[config.mk]
export PLATFORM = ihp-sg13g2
export DESIGN_NAME = stopwatch_ctrl_flat
export DESIGN_NICKNAME = d
export VERILOG_FILES = /design/src/rtl/stopwatch_ctrl_if.sv /design/src/rtl/stopwatch_ctrl.sv /design/src/flat_wrapper.sv
export SDC_FILE = /design/constraint.sdc
export NUM_CORES = 1
export LEC_CHECK = 0
export BUFFER_PORTS_ARGS = -buffer_cell sg13g2_buf_4
export CORE_MARGIN = 35
export CORE_UTILIZATION = 60
export CTS_CLUSTER_SIZE = 5
export DETAILED_ROUTE_END_ITERATION = 8
export PLACE_DENSITY = 0.83
export SLEW_MARGIN = 20
export SYNTH_ARGS = -nofsm -noshare
export SYNTH_HDL_FRONTEND = slang
export SYNTH_SLANG_ARGS = --single-unit
[constraint.sdc]
create_clock -name clk -period 5.94 [get_ports clk]
set_clock_uncertainty 0.2 [all_clocks]
set_input_delay 0.594 -clock clk [delete_from_list [all_inputs] [get_ports clk]]
set_output_delay 0.594 -clock clk [all_outputs]
set_load 0.05 [all_outputs]
[src/rtl/stopwatch_ctrl_if.sv]
// Button inputs and display/status outputs of the stopwatch core (optional split: STOPWATCH_SPLIT_EN).
// Latency: pure wiring, no registers.
// Backpressure: none; outputs are level/pulse signals sampled every cycle by the consumer.
interface stopwatch_ctrl_if #(
   parameter int DIGITS = 4
);
   logic [3:0]          btn;
   logic [4*DIGITS-1:0] count_bcd;
   logic [4*DIGITS-1:0] display_bcd;
   logic                frozen;
   logic [3:0]          led;
   logic                tick;
   logic                ovf;

   modport master (
      input  btn,
      output count_bcd, display_bcd, frozen, led, tick, ovf
   );

   modport slave (
      output btn,
      input  count_bcd, display_bcd, frozen, led, tick, ovf
   );
endinterface

[src/rtl/stopwatch_ctrl.sv]
// Stopwatch core: debounced buttons, one-hot RESET/RUN/SPLIT/STOP FSM, BCD count, split snapshot (STOPWATCH_SPLIT_EN).
// Latency: a button release acts on the 3rd rising edge; every output is registered.
// Backpressure: none; the display decoder consumes outputs every cycle.
module stopwatch_ctrl #(
   parameter int TICK_DIV   = 5000000,
   parameter int DIGITS     = 4,
   parameter int DEB_CYCLES = 1000
) (
   input  logic             clk,
   input  logic             rst,
   stopwatch_ctrl_if.master sw
);

`ifdef STOPWATCH_SPLIT_EN
   localparam bit SPLIT_EN = 1'b1;
`else
   localparam bit SPLIT_EN = 1'b0;
`endif
   localparam int PW = $clog2(TICK_DIV);
   localparam int DW = $clog2(DEB_CYCLES + 1);
   localparam int CW = 4 * DIGITS;

   typedef enum logic [3:0] {
      S_RESET = 4'b1000,
      S_RUN   = 4'b0100,
      S_SPLIT = 4'b0010,
      S_STOP  = 4'b0001
   } state_t;

   // Release events, one per button: [0] stop, [1] split, [2] start, [3] reset.
   logic [3:0] ev;

   for (genvar i = 0; i < 4; i++) begin : g_btn
      if (i != 1 || SPLIT_EN) begin : g_deb
         logic          s1;
         logic          s2;
         logic [DW-1:0] cnt;
         logic          armed;

         assign armed = (cnt == DW'(DEB_CYCLES));
         assign ev[i] = s2 & armed;

         // Synchronize the button (idle high), then count consecutive lows, saturating once armed.
         always_ff @(posedge clk or posedge rst) begin
            if (rst) begin
               s1  <= 1'b1;
               s2  <= 1'b1;
               cnt <= '0;
            end else begin
               s1 <= sw.btn[i];
               s2 <= s1;
               if (s2)
                  cnt <= '0;
               else if (!armed)
                  cnt <= cnt + 1'b1;
            end
         end
      end else begin : g_nodeb
         logic unused_btn;
         assign unused_btn = sw.btn[i];
         assign ev[i]      = 1'b0;
      end
   end

   state_t        state;
   state_t        state_nx;
   logic          clear;
   logic [PW-1:0] presc;
   logic [PW-1:0] presc_nx;
   logic [CW-1:0] count;
   logic [CW-1:0] count_nx;
   logic [CW-1:0] count_inc;
   logic          wrap;
   logic          tick;
   logic          tick_nx;
   logic          ovf;
   logic          ovf_nx;
`ifdef STOPWATCH_SPLIT_EN
   logic          capture;
`endif

   // Next state from the highest-priority event: reset > stop > start > split.
   always_comb begin
      state_nx = state;
      clear    = 1'b0;
`ifdef STOPWATCH_SPLIT_EN
      capture  = 1'b0;
`endif
      if (ev[3]) begin
         state_nx = S_RESET;
         clear    = 1'b1;
      end else if (ev[0]) begin
         if (state != S_RESET)
            state_nx = S_STOP;
      end else if (ev[2]) begin
         state_nx = S_RUN;
      end else if (ev[1]) begin
         if (state == S_RUN || state == S_SPLIT) begin
            state_nx = S_SPLIT;
`ifdef STOPWATCH_SPLIT_EN
            capture  = 1'b1;
`endif
         end
      end
   end

   // Decimal increment of the count; wrap flags the all-9s to zero rollover.
   always_comb begin
      logic carry;
      carry     = 1'b1;
      count_inc = count;
      for (int d = 0; d < DIGITS; d++) begin
         if (carry) begin
            if (count[4*d +: 4] == 4'd9) begin
               count_inc[4*d +: 4] = 4'd0;
            end else begin
               count_inc[4*d +: 4] = count[4*d +: 4] + 4'd1;
               carry               = 1'b0;
            end
         end
      end
      wrap = carry;
   end

   // Prescaler runs in RUN/SPLIT, holds in STOP/RESET; a reset event clears and suppresses the tick.
   always_comb begin
      presc_nx = presc;
      count_nx = count;
      tick_nx  = 1'b0;
      ovf_nx   = 1'b0;
      if (clear) begin
         presc_nx = '0;
         count_nx = '0;
      end else if (state == S_RUN || state == S_SPLIT) begin
         if (presc == PW'(TICK_DIV - 1)) begin
            presc_nx = '0;
            count_nx = count_inc;
            tick_nx  = 1'b1;
            ovf_nx   = wrap;
         end else begin
            presc_nx = presc + 1'b1;
         end
      end
   end

   // State, prescaler, count and pulse outputs.
   always_ff @(posedge clk or posedge rst) begin
      if (rst) begin
         state <= S_RESET;
         presc <= '0;
         count <= '0;
         tick  <= 1'b0;
         ovf   <= 1'b0;
      end else begin
         state <= state_nx;
         presc <= presc_nx;
         count <= count_nx;
         tick  <= tick_nx;
         ovf   <= ovf_nx;
      end
   end

   assign sw.count_bcd = count;
   assign sw.tick      = tick;
   assign sw.ovf       = ovf;

`ifdef STOPWATCH_SPLIT_EN
   logic [CW-1:0] snap;
   logic [CW-1:0] snap_nx;
   logic [CW-1:0] display;
   logic          frozen;
   logic          frozen_nx;

   // Snapshot takes the pre-increment count on a split; display follows the next-state view.
   always_comb begin
      snap_nx = snap;
      if (clear)
         snap_nx = '0;
      else if (capture)
         snap_nx = count;
      frozen_nx = (state_nx == S_SPLIT);
   end

   // Snapshot and registered display path.
   always_ff @(posedge clk or posedge rst) begin
      if (rst) begin
         snap    <= '0;
         frozen  <= 1'b0;
         display <= '0;
      end else begin
         snap    <= snap_nx;
         frozen  <= frozen_nx;
         display <= frozen_nx ? snap_nx : count_nx;
      end
   end

   assign sw.frozen      = frozen;
   assign sw.display_bcd = display;
   assign sw.led         = state;
`else
   assign sw.frozen      = 1'b0;
   assign sw.display_bcd = count;
   assign sw.led         = {state[3], state[2], 1'b0, state[0]};
`endif

endmodule

[src/flat_wrapper.sv]
// flat-port wrapper written by rule: the top's interface ports become plain ports
module stopwatch_ctrl_flat 
#(
   parameter int TICK_DIV   = 5000000,
   parameter int DIGITS     = 4,
   parameter int DEB_CYCLES = 1000
)
  (clk, rst, sw_btn, sw_count_bcd, sw_display_bcd, sw_frozen, sw_led, sw_tick, sw_ovf);
  stopwatch_ctrl_if #(.DIGITS(DIGITS)) sw_i ();
  input  logic clk;
  input  logic rst;
  input wire logic [$bits(sw_i.btn)-1:0] sw_btn;
  output wire logic [$bits(sw_i.count_bcd)-1:0] sw_count_bcd;
  output wire logic [$bits(sw_i.display_bcd)-1:0] sw_display_bcd;
  output wire logic [$bits(sw_i.frozen)-1:0] sw_frozen;
  output wire logic [$bits(sw_i.led)-1:0] sw_led;
  output wire logic [$bits(sw_i.tick)-1:0] sw_tick;
  output wire logic [$bits(sw_i.ovf)-1:0] sw_ovf;
  assign sw_i.btn = sw_btn;
  assign sw_count_bcd = sw_i.count_bcd;
  assign sw_display_bcd = sw_i.display_bcd;
  assign sw_frozen = sw_i.frozen;
  assign sw_led = sw_i.led;
  assign sw_tick = sw_i.tick;
  assign sw_ovf = sw_i.ovf;
  stopwatch_ctrl #(.TICK_DIV(TICK_DIV), .DIGITS(DIGITS), .DEB_CYCLES(DEB_CYCLES)) u_core (.clk(clk), .rst(rst), .sw(sw_i));
endmodule
Yosys cells after proc, flatten, opt, wreduce, memory -nomap -nowiden. Index checks and enable logic that the tools add are counted.

Register bits after elaboration: 81. Bits in latches: 0. RAM bits: 0. Memory bits (read-only): 0. Word-level logic and storage cells: 92. Memories kept: 0.

Add/sub/neg operators: 8. Multiply operators: 0. Div/mod/pow operators: 0. $lt $le $gt $ge: 0. Eq/ne operators: 15. Shift operators: 0. Mux-type cells: 37. Bitwise gates (word level): 3. Reduce and logical (&&, ||, !) cells: 12.

Operator list (count): $mux W23 (3); $mux W10 (6); $mux W16 (3); $mux W4 (11); $add A10 B1 Y10 const B (3); $eq A10 B10 Y1 const B (3); $add A23 B1 Y23 const B (1); $eq A23 B23 Y1 const B (1); $add A4 B1 Y4 const B (4); $eq A4 B4 Y1 const B (4); $mux W1 (14); $reduce_bool A2 Y1 (5); $reduce_and A3 Y1 (3); $ne A2 B1 Y1 const B (3); $eq A4 B2 Y1 const B (1); $eq A4 B3 Y1 const B (1); $ne A4 B4 Y1 const B (1); $reduce_and A2 Y1 (2); $and A1 B1 Y1 (3); $ne A3 B2 Y1 const B (1); $reduce_bool A3 Y1 (1); $logic_or A1 B1 Y1 (1).

Depth between registers and ports, before layout. Gate-level depths: netlist of run 1.

Depth in word-level cells: 8. Gate-level depth with buffers: 7. Depth with buffers taken out: 6.

Least setup slack after synthesis of run 1. Ideal clock, no wire load.

Path kind: register to register. Start point: reg u_core.count[3] (netlist: u_core.sw.count_bcd[3]). End point: reg u_core.count[13] (netlist: u_core.sw.count_bcd[13]). Arrival time: 1.283 ns. Data required time: 5.615 ns. Slack: 4.333 ns. Stages on the path, launching flop included: 7. Buffers on the path: 0. Period minus slack after synthesis: 1.607 ns. Cells stage by stage: dfrbpq_1 > inv_1 > nor4_2 > and4_1 > nand2_1 > mux2_1 > nor2b_1.

Word-level cells in the longest chain between the ends: 6.

Ends and longest elaborated chain: start, declared (RTL line stopwatch_ctrl.sv:70) `logic [CW-1:0] count;`; start signal, assigned (RTL line stopwatch_ctrl.sv:157) `count <= count_nx;`; $eq A4 B4 Y1 (RTL line stopwatch_ctrl.sv:114) `if (count[4*d +: 4] == 4'd9) begin`; $mux W1 (RTL line stopwatch_ctrl.sv:114); $mux W1 (2 in series) (RTL line stopwatch_ctrl.sv:113) `if (carry) begin`; $reduce_bool A2 Y1 (no source line); $reduce_and A3 Y1 (no source line).

No other way between the ends. A chain may end at the register's enable or synchronous reset.

Worst setup path in the final report of run 1.
Start point: reg u_core.state[0]. End point: reg u_core.count[9] (netlist: u_core.sw.count_bcd[9]).

Word-level cells in the longest chain between the ends: 4.

Ends and longest elaborated chain: start, declared (RTL line stopwatch_ctrl.sv:65) `state_t state;`; start signal, assigned (RTL line stopwatch_ctrl.sv:155) `state <= state_nx;`; $eq A4 B3 Y1 / $eq A4 B2 Y1 (equally long branches); $logic_or A1 B1 Y1 *; $reduce_bool A2 Y1 (no source line) *; $reduce_and A3 Y1 (no source line) *.

Every way passes the cells marked *; elsewhere a longest branch is shown, timed or not.

==> impl_metrics.tcl, run 1 <==
set metrics [dict create \
    synth_common_cells "dfrbpq_1, nor2_1, xor2_1" \
    nWellTaps 0 \
    coreArea_sq_um 11600 \
    gp_congestion 0.533 \
    ys_seq_area_share_pct 53.7 \
    cts_tree "done" \
    crit_top_cell "nand3b_1" \
    post-route-period-util_pct 32.8 \
    status "finished, violations left" \
    relSlewSlack_pct 85.1 \
    portBuffers 41 \
    worstSetupPathType "reg2reg" \
    final_nets 496 \
    antenna_cells 0 \
    r2r_cells 7 \
    start_util_pct 62.8 \
    drc 0 \
    syn_inst 427 \
    tns_ns 0 \
    cts-htree-levels 4 \
    cts_buffers 17 \
    ys_seq_elements 80 \
    hold_path_class "reg2reg" \
    ant_nets 0 \
    postCtsSetupBuffers 0 \
    wl_metal3_um 5110 \
    post-place-ws_ns 4.01 \
    critical_path.cell_chain "nand3b_1, nand3b_1, nor4_2, buf_1, nand3_1, mux2_1, nor2b_1" \
    die_w_um 180 \
    critPathLaunchType "flop" \
    firstDrtPassIters 4 \
    grt.overflow.total 0 \
    fin_util_pct 71.6 \
    critPathMaxFanout 8 \
    violations "max-fanout violations" \
    critPathSlowestCell "nor4_2" \
    slew_viol_final 0 \
    drt_iter0_drc 162 \
    worst_pin_slew_ns 0.373 \
    vias 2983 \
    final_layout_size_suffix_gt1_share_pct 13.3 \
    setup_slack_ns 3.99 \
    p_leak_nw 258 \
    finalNonFillerCells 488 \
    drv_fanout 1 \
    cp_top_family "simple AND/OR/NAND/NOR gates" \
    cpPeakStageDelay_ns 0.29 \
    wl_per_cell_um 23.9 \
    synth_top_area_cell "dfrbpq_1" \
    fmax_mhz 514 \
    hold_viol_final 0 \
    vias_per_cell 6.11 \
    worstSkewPairLatency_ns 0.33 \
    syn_area_sq_um 7300 \
    synth.avg_cell_area_sq_um 17.1 \
    dieArea_sq_um 32500 \
    dp_hpwl_um 8880 \
    yosysWarnings 1 \
    cap_violations 0 \
    cp_data_required_time_ns 5.95 \
    yosysTopAreaCellShare_pct 53.7 \
    root_buffer "buf_4" \
    grt.total_usage_pct 4.90 \
    grt_pass1_vias 3029 \
    min_path_cells 1 \
    setup_viol 0 \
    period_minus_slack_ns 1.95 \
    die_y_um 180 \
    antenna_found_initial 0 \
    metal2_length_um 6280 \
    peakVddDrop_v 0.00133 \
    rows 28 \
    syn_to_final_growth_pct 14.1 \
    cp.arrival_ns 1.96 \
    wl_metal4_um 217 \
    cts_buffer_depth 2 \
    io_pins 45 \
    crit_path_end_kind "flop" \
    rsz0062_at_grt "no" \
    ys.flop_type "dfrbpq_1" \
    critPathBufInv 1 \
    synth.distinct_cells 31 \
    cts.clk_slew.worst_paths_ns 0.03 \
    worstSetupPathDepth 7 \
    dpl.cell_count 468 \
    drt_wl_total_um 11700 \
    grt_max_degree 17 \
    grt_pass1_wl_um 18800 \
    clkSinkCount 80 \
    p_per_area_nw_per_um2 131 \
    synth_area_leaders "dfrbpq_1, nor2_1, xor2_1, xnor2_1, nand4_1" \
    synth_most_common_cell "dfrbpq_1" \
]
[cell families (layout without fill, tap and decap cells)]
family          after synthesis  after routing  share of synthesized area, %
other cells                   1              2                        0.0994
mux                           8              8                          1.99
xor+xnor                     51             51                          10.1
buf+inv                      53            113                          4.79
compound gates               27             27                          3.65
flops                        80             80                          53.7
simple gates                207            207                          25.7
[power breakdown]
group          internal [mW]  switching [mW]  total (mW)
Sequential             0.734         0.00336       0.738
Clock                  0.203           0.132       0.335
Combinational        0.00725          0.0125      0.0198
Total                  0.944           0.147        1.09
[worst paths after layout]
path                                                from                            to  slack, ns
min in group asynchronous                            rst  u_core.g_btn[0].g_deb.cnt[0]       0.34
worst max register to register           u_core.state[0]        u_core.sw.count_bcd[9]       3.99
worst min-delay path            u_core.g_btn[2].g_deb.s2  u_core.g_btn[2].g_deb.cnt[7]       0.09
worst min register to register  u_core.g_btn[2].g_deb.s2  u_core.g_btn[2].g_deb.cnt[7]       0.09
max in group asynchronous                            rst        u_core.sw.count_bcd[8]       4.46
worst max-delay path                     u_core.state[0]        u_core.sw.count_bcd[9]       3.99
[worst register-to-register path: stages (launching register included)]
cell and delay (ns):
dfrbpq_1 0.22, nand3b_1 0.26, nand3b_1 0.17, nor4_2 0.29, buf_1 0.23, nand3_1 0.18
mux2_1 0.18, nor2b_1 0.09
[layer usage]
layer	track usage, %	vias up	share of wire (%)
Metal1	-	1596	-
Metal2	12.1	1323	54
Metal3	7.90	55	44
Metal4	0	9	1.9
Metal5	0	-	0.51
[sequential cells by signal, summed over array words and instances, names as in the netlist]
signal                  cells
u_core.g_btn.g_deb.cnt     30
u_core.presc               23
u_core.sw.count_bcd        16
u_core.g_btn.g_deb.s1       3
u_core.g_btn.g_deb.s2       3
u_core.state                3
u_core.sw.ovf               1
u_core.sw.tick              1
[through the flow]
step           hold slack, ns  power (mW)  area (sq um)
3_5_place_dp          -0.0158       0.764          7890
6_report               0.0913        1.09          8330
2_1_floorplan         -0.0164       0.759          7310
5_1_grt                 0.107        1.12          8330
4_1_cts                0.0917        1.10          8330
3_3_place_gp          -0.0159       0.763          7890
[area by class of cell]
type,count,area (sq um)
Sequential cell,80,3920
Fill cell,513,3300
Multi-Input combinational cell,293,3030
Timing Repair Buffer,72,847
Clock buffer,17,392
Inverter,24,131
Tie cell,2,14.5
[timing repair]
action                    4_1_cts  5_1_grt
resized for setup               0        0
hold endpoints to repair        3        0
hold buffers                    3        0
[placed cells by master (no fill, tap or decap), types with 20 or more instances in the layout]
master,n
dfrbpq_1,80
nor2_1,71
buf_4,42
xor2_1,28
buf_1,28
inv_1,24
xnor2_1,23
nand3_1,22
nor2b_1,20
nand2_1,20
No activity file was read; power rests on OpenSTA's default activity.
==> inputs of run 2 (changes only) <==
--- a/config.mk
+++ b/config.mk
@@ -7,10 +7,10 @@
 export LEC_CHECK = 0
 export BUFFER_PORTS_ARGS = -buffer_cell sg13g2_buf_4
 export CORE_MARGIN = 35
-export CORE_UTILIZATION = 60
+export CORE_UTILIZATION = 58
 export CTS_CLUSTER_SIZE = 5
 export DETAILED_ROUTE_END_ITERATION = 8
-export PLACE_DENSITY = 0.83
+export PLACE_DENSITY = 0.8
 export SLEW_MARGIN = 20
 export SYNTH_ARGS = -nofsm -noshare
 export SYNTH_HDL_FRONTEND = slang
==> constraint.sdc (replaced) <==
create_clock -name clk -period 2 [get_ports clk]
set_clock_uncertainty 0.2 [all_clocks]
set_input_delay 0.2 -clock clk [delete_from_list [all_inputs] [get_ports clk]]
set_output_delay 0.2 -clock clk [all_outputs]
set_load 0.05 [all_outputs]
==> impl_metrics.tcl, run 2 (same netlist as run 1, synthesis figures left out) <==
set metrics [dict create \
    drc 0 \
    dp_hpwl_um 9320 \
    grt_pass1_vias 3153 \
    drv_fanout 1 \
    vias_per_cell 6.13 \
    crit_top_cell "nor3_1" \
    worstSetupPathType "reg2reg" \
    cts.clk_slew.worst_paths_ns 0.03 \
    vias 3069 \
    p_per_area_nw_per_um2 384 \
    gp_congestion 0.531 \
    critPathSlowestCell "nand4_1" \
    rsz0062_at_grt "no" \
    post-place-ws_ns 0.240 \
    largest_register_ffs 30 \
    p_int_mw 2.81 \
    cpPeakStageDelay_ns 0.28 \
    clkSinkCount 80 \
    slew_viol_final 0 \
    final_common_cell "dfrbpq_1" \
    fmax_mhz 562 \
    cts-htree-levels 4 \
    grt_pass1_wl_um 19600 \
    coreArea_sq_um 11800 \
    fillers 526 \
    wl_metal4_um 202 \
    start_util_pct 61.7 \
    post_cts_resized 0 \
    die_y_um 182 \
    top_register "u_core.g_btn.g_deb.cnt" \
    grt.total_usage_pct 5.03 \
    cts_tree "done" \
    antenna_cells 0 \
    ant_nets 0 \
    reg2reg_from "u_core.presc[5]" \
    cp.arrival_ns 1.78 \
    critPathLaunchType "flop" \
    worstSkewPairLatency_ns 0.34 \
    violations "max-fanout violations" \
    holdWs_ns 0.0665 \
    cts_buffer_depth 2 \
    post-route-period-util_pct 89.0 \
    final_cell_mix "dfrbpq_1, nor2_1, buf_4" \
    postCtsSetupBuffers 0 \
    reg2reg_slack_ns 0.22 \
    peakVddDrop_v 0.00268 \
    die_w_um 182 \
    hold_path_class "in2async" \
    fin_util_pct 71.4 \
    setup_slack_ns 0.221 \
    root_buffer "buf_4" \
    cts_hold_buffers 6 \
    hold_viol_final 0 \
    switchingPower_mw 0.436 \
    drt_iter0_drc 166 \
    relSlewSlack_pct 84.8 \
    period_minus_slack_ns 1.78 \
    io_pins 45 \
    critPathMaxFanout 4 \
    wl_metal3_um 5230 \
    p_sw_share_pct 13.4 \
    p_clk_share_pct 30.5 \
    final_nets 509 \
    grt.overflow.total 0 \
    critical_path.cell_chain "and4_1, nand4_1, buf_1, nor3_1, nand2_1, xor2_1, nor3_1" \
    r2r_cells 7 \
    final_layout_size_suffix_gt1_share_pct 13.2 \
    firstDrtPassIters 4 \
    crit_path_end_kind "flop" \
    rows 28 \
    combPwrFrac_pct 2.0 \
    metal2_length_um 6730 \
    cap_violations 0 \
    worst_pin_slew_ns 0.381 \
    p_seq_share_pct 67.5 \
    setup_viol 0 \
    p_leak_nw 264 \
    status "finished, violations left" \
    reg2reg_to "u_core.presc[11]" \
    syn_to_final_growth_pct 15.7 \
    antenna_found_initial 0 \
    nWellTaps 0 \
    grt_max_degree 17 \
    wl_per_cell_um 24.3 \
    tns_ns 0 \
    cts_buffers 17 \
    cp_data_required_time_ns 2.00 \
    dieArea_sq_um 33200 \
    drt_wl_total_um 12200 \
    portBuffers 41 \
]
[run 2: changes by cell type in the layout (fill, tap and decap cells not counted), sizes merged]
cell	before	now
buf	86	96
dlygate4sd3	3	6
[run 2: cell type report]
cell class	instances	area (sq um)	share of cell area, %
repair buffers	85	971	11.5
multi-input cells	293	3030	35.8
tie cells	2	14.5	0.172
flip-flops and latches	80	3920	46.4
clock buffers	17	392	4.64
inverters	24	131	1.55
[run 2: worst max path at each step]
stage | start | endpoint
final | u_core.presc[5] | u_core.presc[11]
after global routing | u_core.presc[14] | u_core.sw.count_bcd[13]
after CTS | u_core.presc[5] | u_core.presc[11]
after detailed placement | u_core.presc[5] | u_core.presc[13]
after global placement | u_core.presc[14] | u_core.sw.count_bcd[9]
after floorplan | rst | u_core.g_btn[0].g_deb.cnt[0]
[run 2: worst max-delay path, delay by kind of cell, from the launching register on]
| kind | cells | cell delay, ns |
|---|---|---|
| buffers and inverters | 1 | 0.16 |
| DFF | 1 | 0.22 |
| and+or+nand+nor | 5 | 0.95 |
| xor gates and xnor gates | 1 | 0.11 |
[run 2: routing by layer]
layer / share of wire (%) / global-route usage [%]
Metal3: 43 / 7.86
Metal4: 1.7 / 0
Metal2: 55 / 12.8
Metal5: 0 / 0
[run 2: metrics by stage]
stage	instance area [sq um]	total power [mW]	cells
finish	8460	3.25	501
global route	8460	3.33	501
CTS	8460	3.26	501
detailed placement	7970	2.27	478
global placement	7970	2.27	478
floorplan	7310	2.25	428
[run 2: power by group through the flow]
stage	sequential [mW]	combinational [mW]	clock [mW]
final	2.19	0.0647	0.989
after global routing	2.19	0.0721	1.07
after CTS	2.19	0.0647	1.00
after detailed placement	2.21	0.0574	0
after global placement	2.21	0.0555	0
after floorplan	2.22	0.0385	0
==> inputs of run 3 (changes only) <==
--- a/config.mk
+++ b/config.mk
@@ -6,11 +6,14 @@
 export NUM_CORES = 1
 export LEC_CHECK = 0
 export BUFFER_PORTS_ARGS = -buffer_cell sg13g2_buf_4
+export CELL_PAD_IN_SITES_DETAIL_PLACEMENT = 1
+export CELL_PAD_IN_SITES_GLOBAL_PLACEMENT = 2
 export CORE_MARGIN = 35
-export CORE_UTILIZATION = 58
+export CORE_UTILIZATION = 40
 export CTS_CLUSTER_SIZE = 5
 export DETAILED_ROUTE_END_ITERATION = 8
-export PLACE_DENSITY = 0.8
+export GPL_TIMING_DRIVEN = 0
+export PLACE_DENSITY = 0.81
 export SLEW_MARGIN = 20
 export SYNTH_ARGS = -nofsm -noshare
 export SYNTH_HDL_FRONTEND = slang
==> impl_metrics.tcl, run 3 (same netlist as run 1, synthesis figures left out) <==
set metrics [dict create \
    status "finished, violations left" \
    violations "negative hold slack, max-fanout violations" \
    drv_fanout 1 \
    relSlewSlack_pct 84.2 \
    coreArea_sq_um 17800 \
    cpPeakStageDelay_ns 0.22 \
    min_path_cells 0 \
    p_leak_nw 573 \
    post-route-period-util_pct 91.0 \
    clkSinkCount 80 \
    grt_max_degree 17 \
    p_per_area_nw_per_um2 379 \
    drt_iter0_drc 137 \
    grt.overflow.total 0 \
    holdWs_ns -0.00262 \
    cap_violations 0 \
    hold_path_class "reg2reg" \
    peakVddDrop_v 0.00805 \
    dieArea_sq_um 42100 \
    critical_path.cell_chain "nand3b_1, nand3b_1, nor4_2, buf_2, buf_2, buf_1, nand4_1, xor2_1, nor2_1" \
    vias 3153 \
    die_w_um 205 \
    fillers 1210 \
    grt.total_usage_pct 4.52 \
    io_pins 45 \
    wl_per_cell_um 26.4 \
    cts_tree "done" \
    worstSetupPathType "reg2reg" \
    portBuffers 41 \
    die_y_um 205 \
    sequential_cell_area_sq_um 3920 \
    gp_congestion 0.512 \
    critPathSlowestCell "dfrbpq_1" \
    grt_pass1_wl_um 22200 \
    cp_data_required_time_ns 2.01 \
    hold_viol_final 1 \
    setup_viol 0 \
    cp.arrival_ns 1.83 \
    final_nets 530 \
    start_util_pct 40.9 \
    worst_pin_slew_ns 0.395 \
    syn_to_final_growth_pct 18.0 \
    setup_slack_ns 0.180 \
    firstDrtPassIters 4 \
    critPathLaunchType "flop" \
    grt_pass1_vias 3384 \
    ant_nets 0 \
    post-place-ws_ns 0.0571 \
    cts.clk_slew.worst_paths_ns 0.03 \
    cts-htree-levels 4 \
    period_minus_slack_ns 1.82 \
    drc 0 \
    worstSetupPathDepth 9 \
    slew_viol_final 0 \
    final_layout_size_suffix_gt1_share_pct 13.2 \
    cts_buffer_depth 2 \
    critPathBufInv 3 \
    antenna_cells 0 \
    drt_wl_total_um 13800 \
    crit_path_end_kind "flop" \
    final_common_cell "dfrbpq_1" \
    multiInputGateArea_sq_um 3040 \
    root_buffer "buf_4" \
    worstSkewPairLatency_ns 0.33 \
    cp_top_family "simple AND/OR/NAND/NOR gates" \
    nWellTaps 0 \
    vias_per_cell 6.04 \
    rows 35 \
    antenna_found_initial 0 \
    critPathMaxFanout 8 \
    cts_buffers 17 \
    fmax_mhz 549 \
    final_cell_mix "dfrbpq_1, nor2_1, buf_1" \
    rsz0062_at_grt "no" \
    largest_register_ffs 30 \
    top_register "u_core.g_btn.g_deb.cnt" \
    r2r_cells 9 \
    dp_hpwl_um 10500 \
]
## run 3: cell types whose count changed in the layout (fill, tap and decap cells not counted)
cell and delta:
buf_4 +1, buf_2 +1, buf_1 +20, nor4_1 -1
nor4_2 +1, dlygate4sd3_1 -1
## run 3: worst paths after layout
kind	to	slack [ns]	start
min reg2reg	u_core.g_btn[2].g_deb.s2	-0.003	u_core.g_btn[2].g_deb.s1
min in group asynchronous	u_core.presc[9]	0.03	rst
min	u_core.g_btn[2].g_deb.s2	-0.003	u_core.g_btn[2].g_deb.s1
max in group asynchronous	u_core.g_btn[3].g_deb.s1	0.85	rst
max reg2reg	u_core.sw.count_bcd[10]	0.18	u_core.state[0]
max	u_core.sw.count_bcd[10]	0.18	u_core.state[0]
## run 3: layout make-up
type | instances | area share, %
plain buffers | 29 | 2.55
flip-flops and latches | 80 | 45.5
clock buffers | 17 | 4.55
inverters | 24 | 1.52
multi-input cells | 293 | 35.3
tie cells | 2 | 0.168
repair buffers | 77 | 10.5
## run 3: power by group
group          total, mW  internal (mW)  switching, mW
Clock               1.01          0.602          0.405
Combinational     0.0663         0.0254         0.0409
Sequential          2.19           2.18         0.0102
Total               3.26           2.81          0.456
## run 3: repair_timing
item,CTS,global route
hold buffers,5,0
gates resized for setup,0,1
endpoints found under the setup margin,0,13
setup buffers,0,3
hold endpoints to repair,5,0
## run 3: stage by stage
| step | cell area, sq um | total power [mW] | util, % | setup TNS (ns) | cells |
|---|---|---|---|---|---|
| after global placement | 7910 | 2.27 | 44.3 | -49.75 | 469 |
| after global routing | 8620 | 3.36 | 48.3 | 0 | 522 |
| after detailed placement | 8110 | 2.27 | 45.4 | 0 | 497 |
| after CTS | 8580 | 3.30 | 48.1 | 0 | 519 |
| after floorplan | 7310 | 2.25 | - | 0 | 428 |
| final | 8620 | 3.26 | 48.3 | 0 | 522 |
## run 3: worst register-to-register path, stage by stage, from the launching register on
cell	delay (ns)
dfrbpq_1	0.22
nand3b_1	0.19
nand3b_1	0.16
nor4_2	0.13
buf_2	0.13
buf_2	0.10
buf_1	0.17
nand4_1	0.18
xor2_1	0.14
nor2_1	0.07
## run 3: metal layers
metal | up-vias | routed length [um] | track usage [%]
Metal1 | 1669 | - | -
Metal3 | 20 | 6230 | 7.54
Metal4 | 0 | 82 | 0
Metal5 | - | 0 | 0
Metal2 | 1464 | 7460 | 10.9
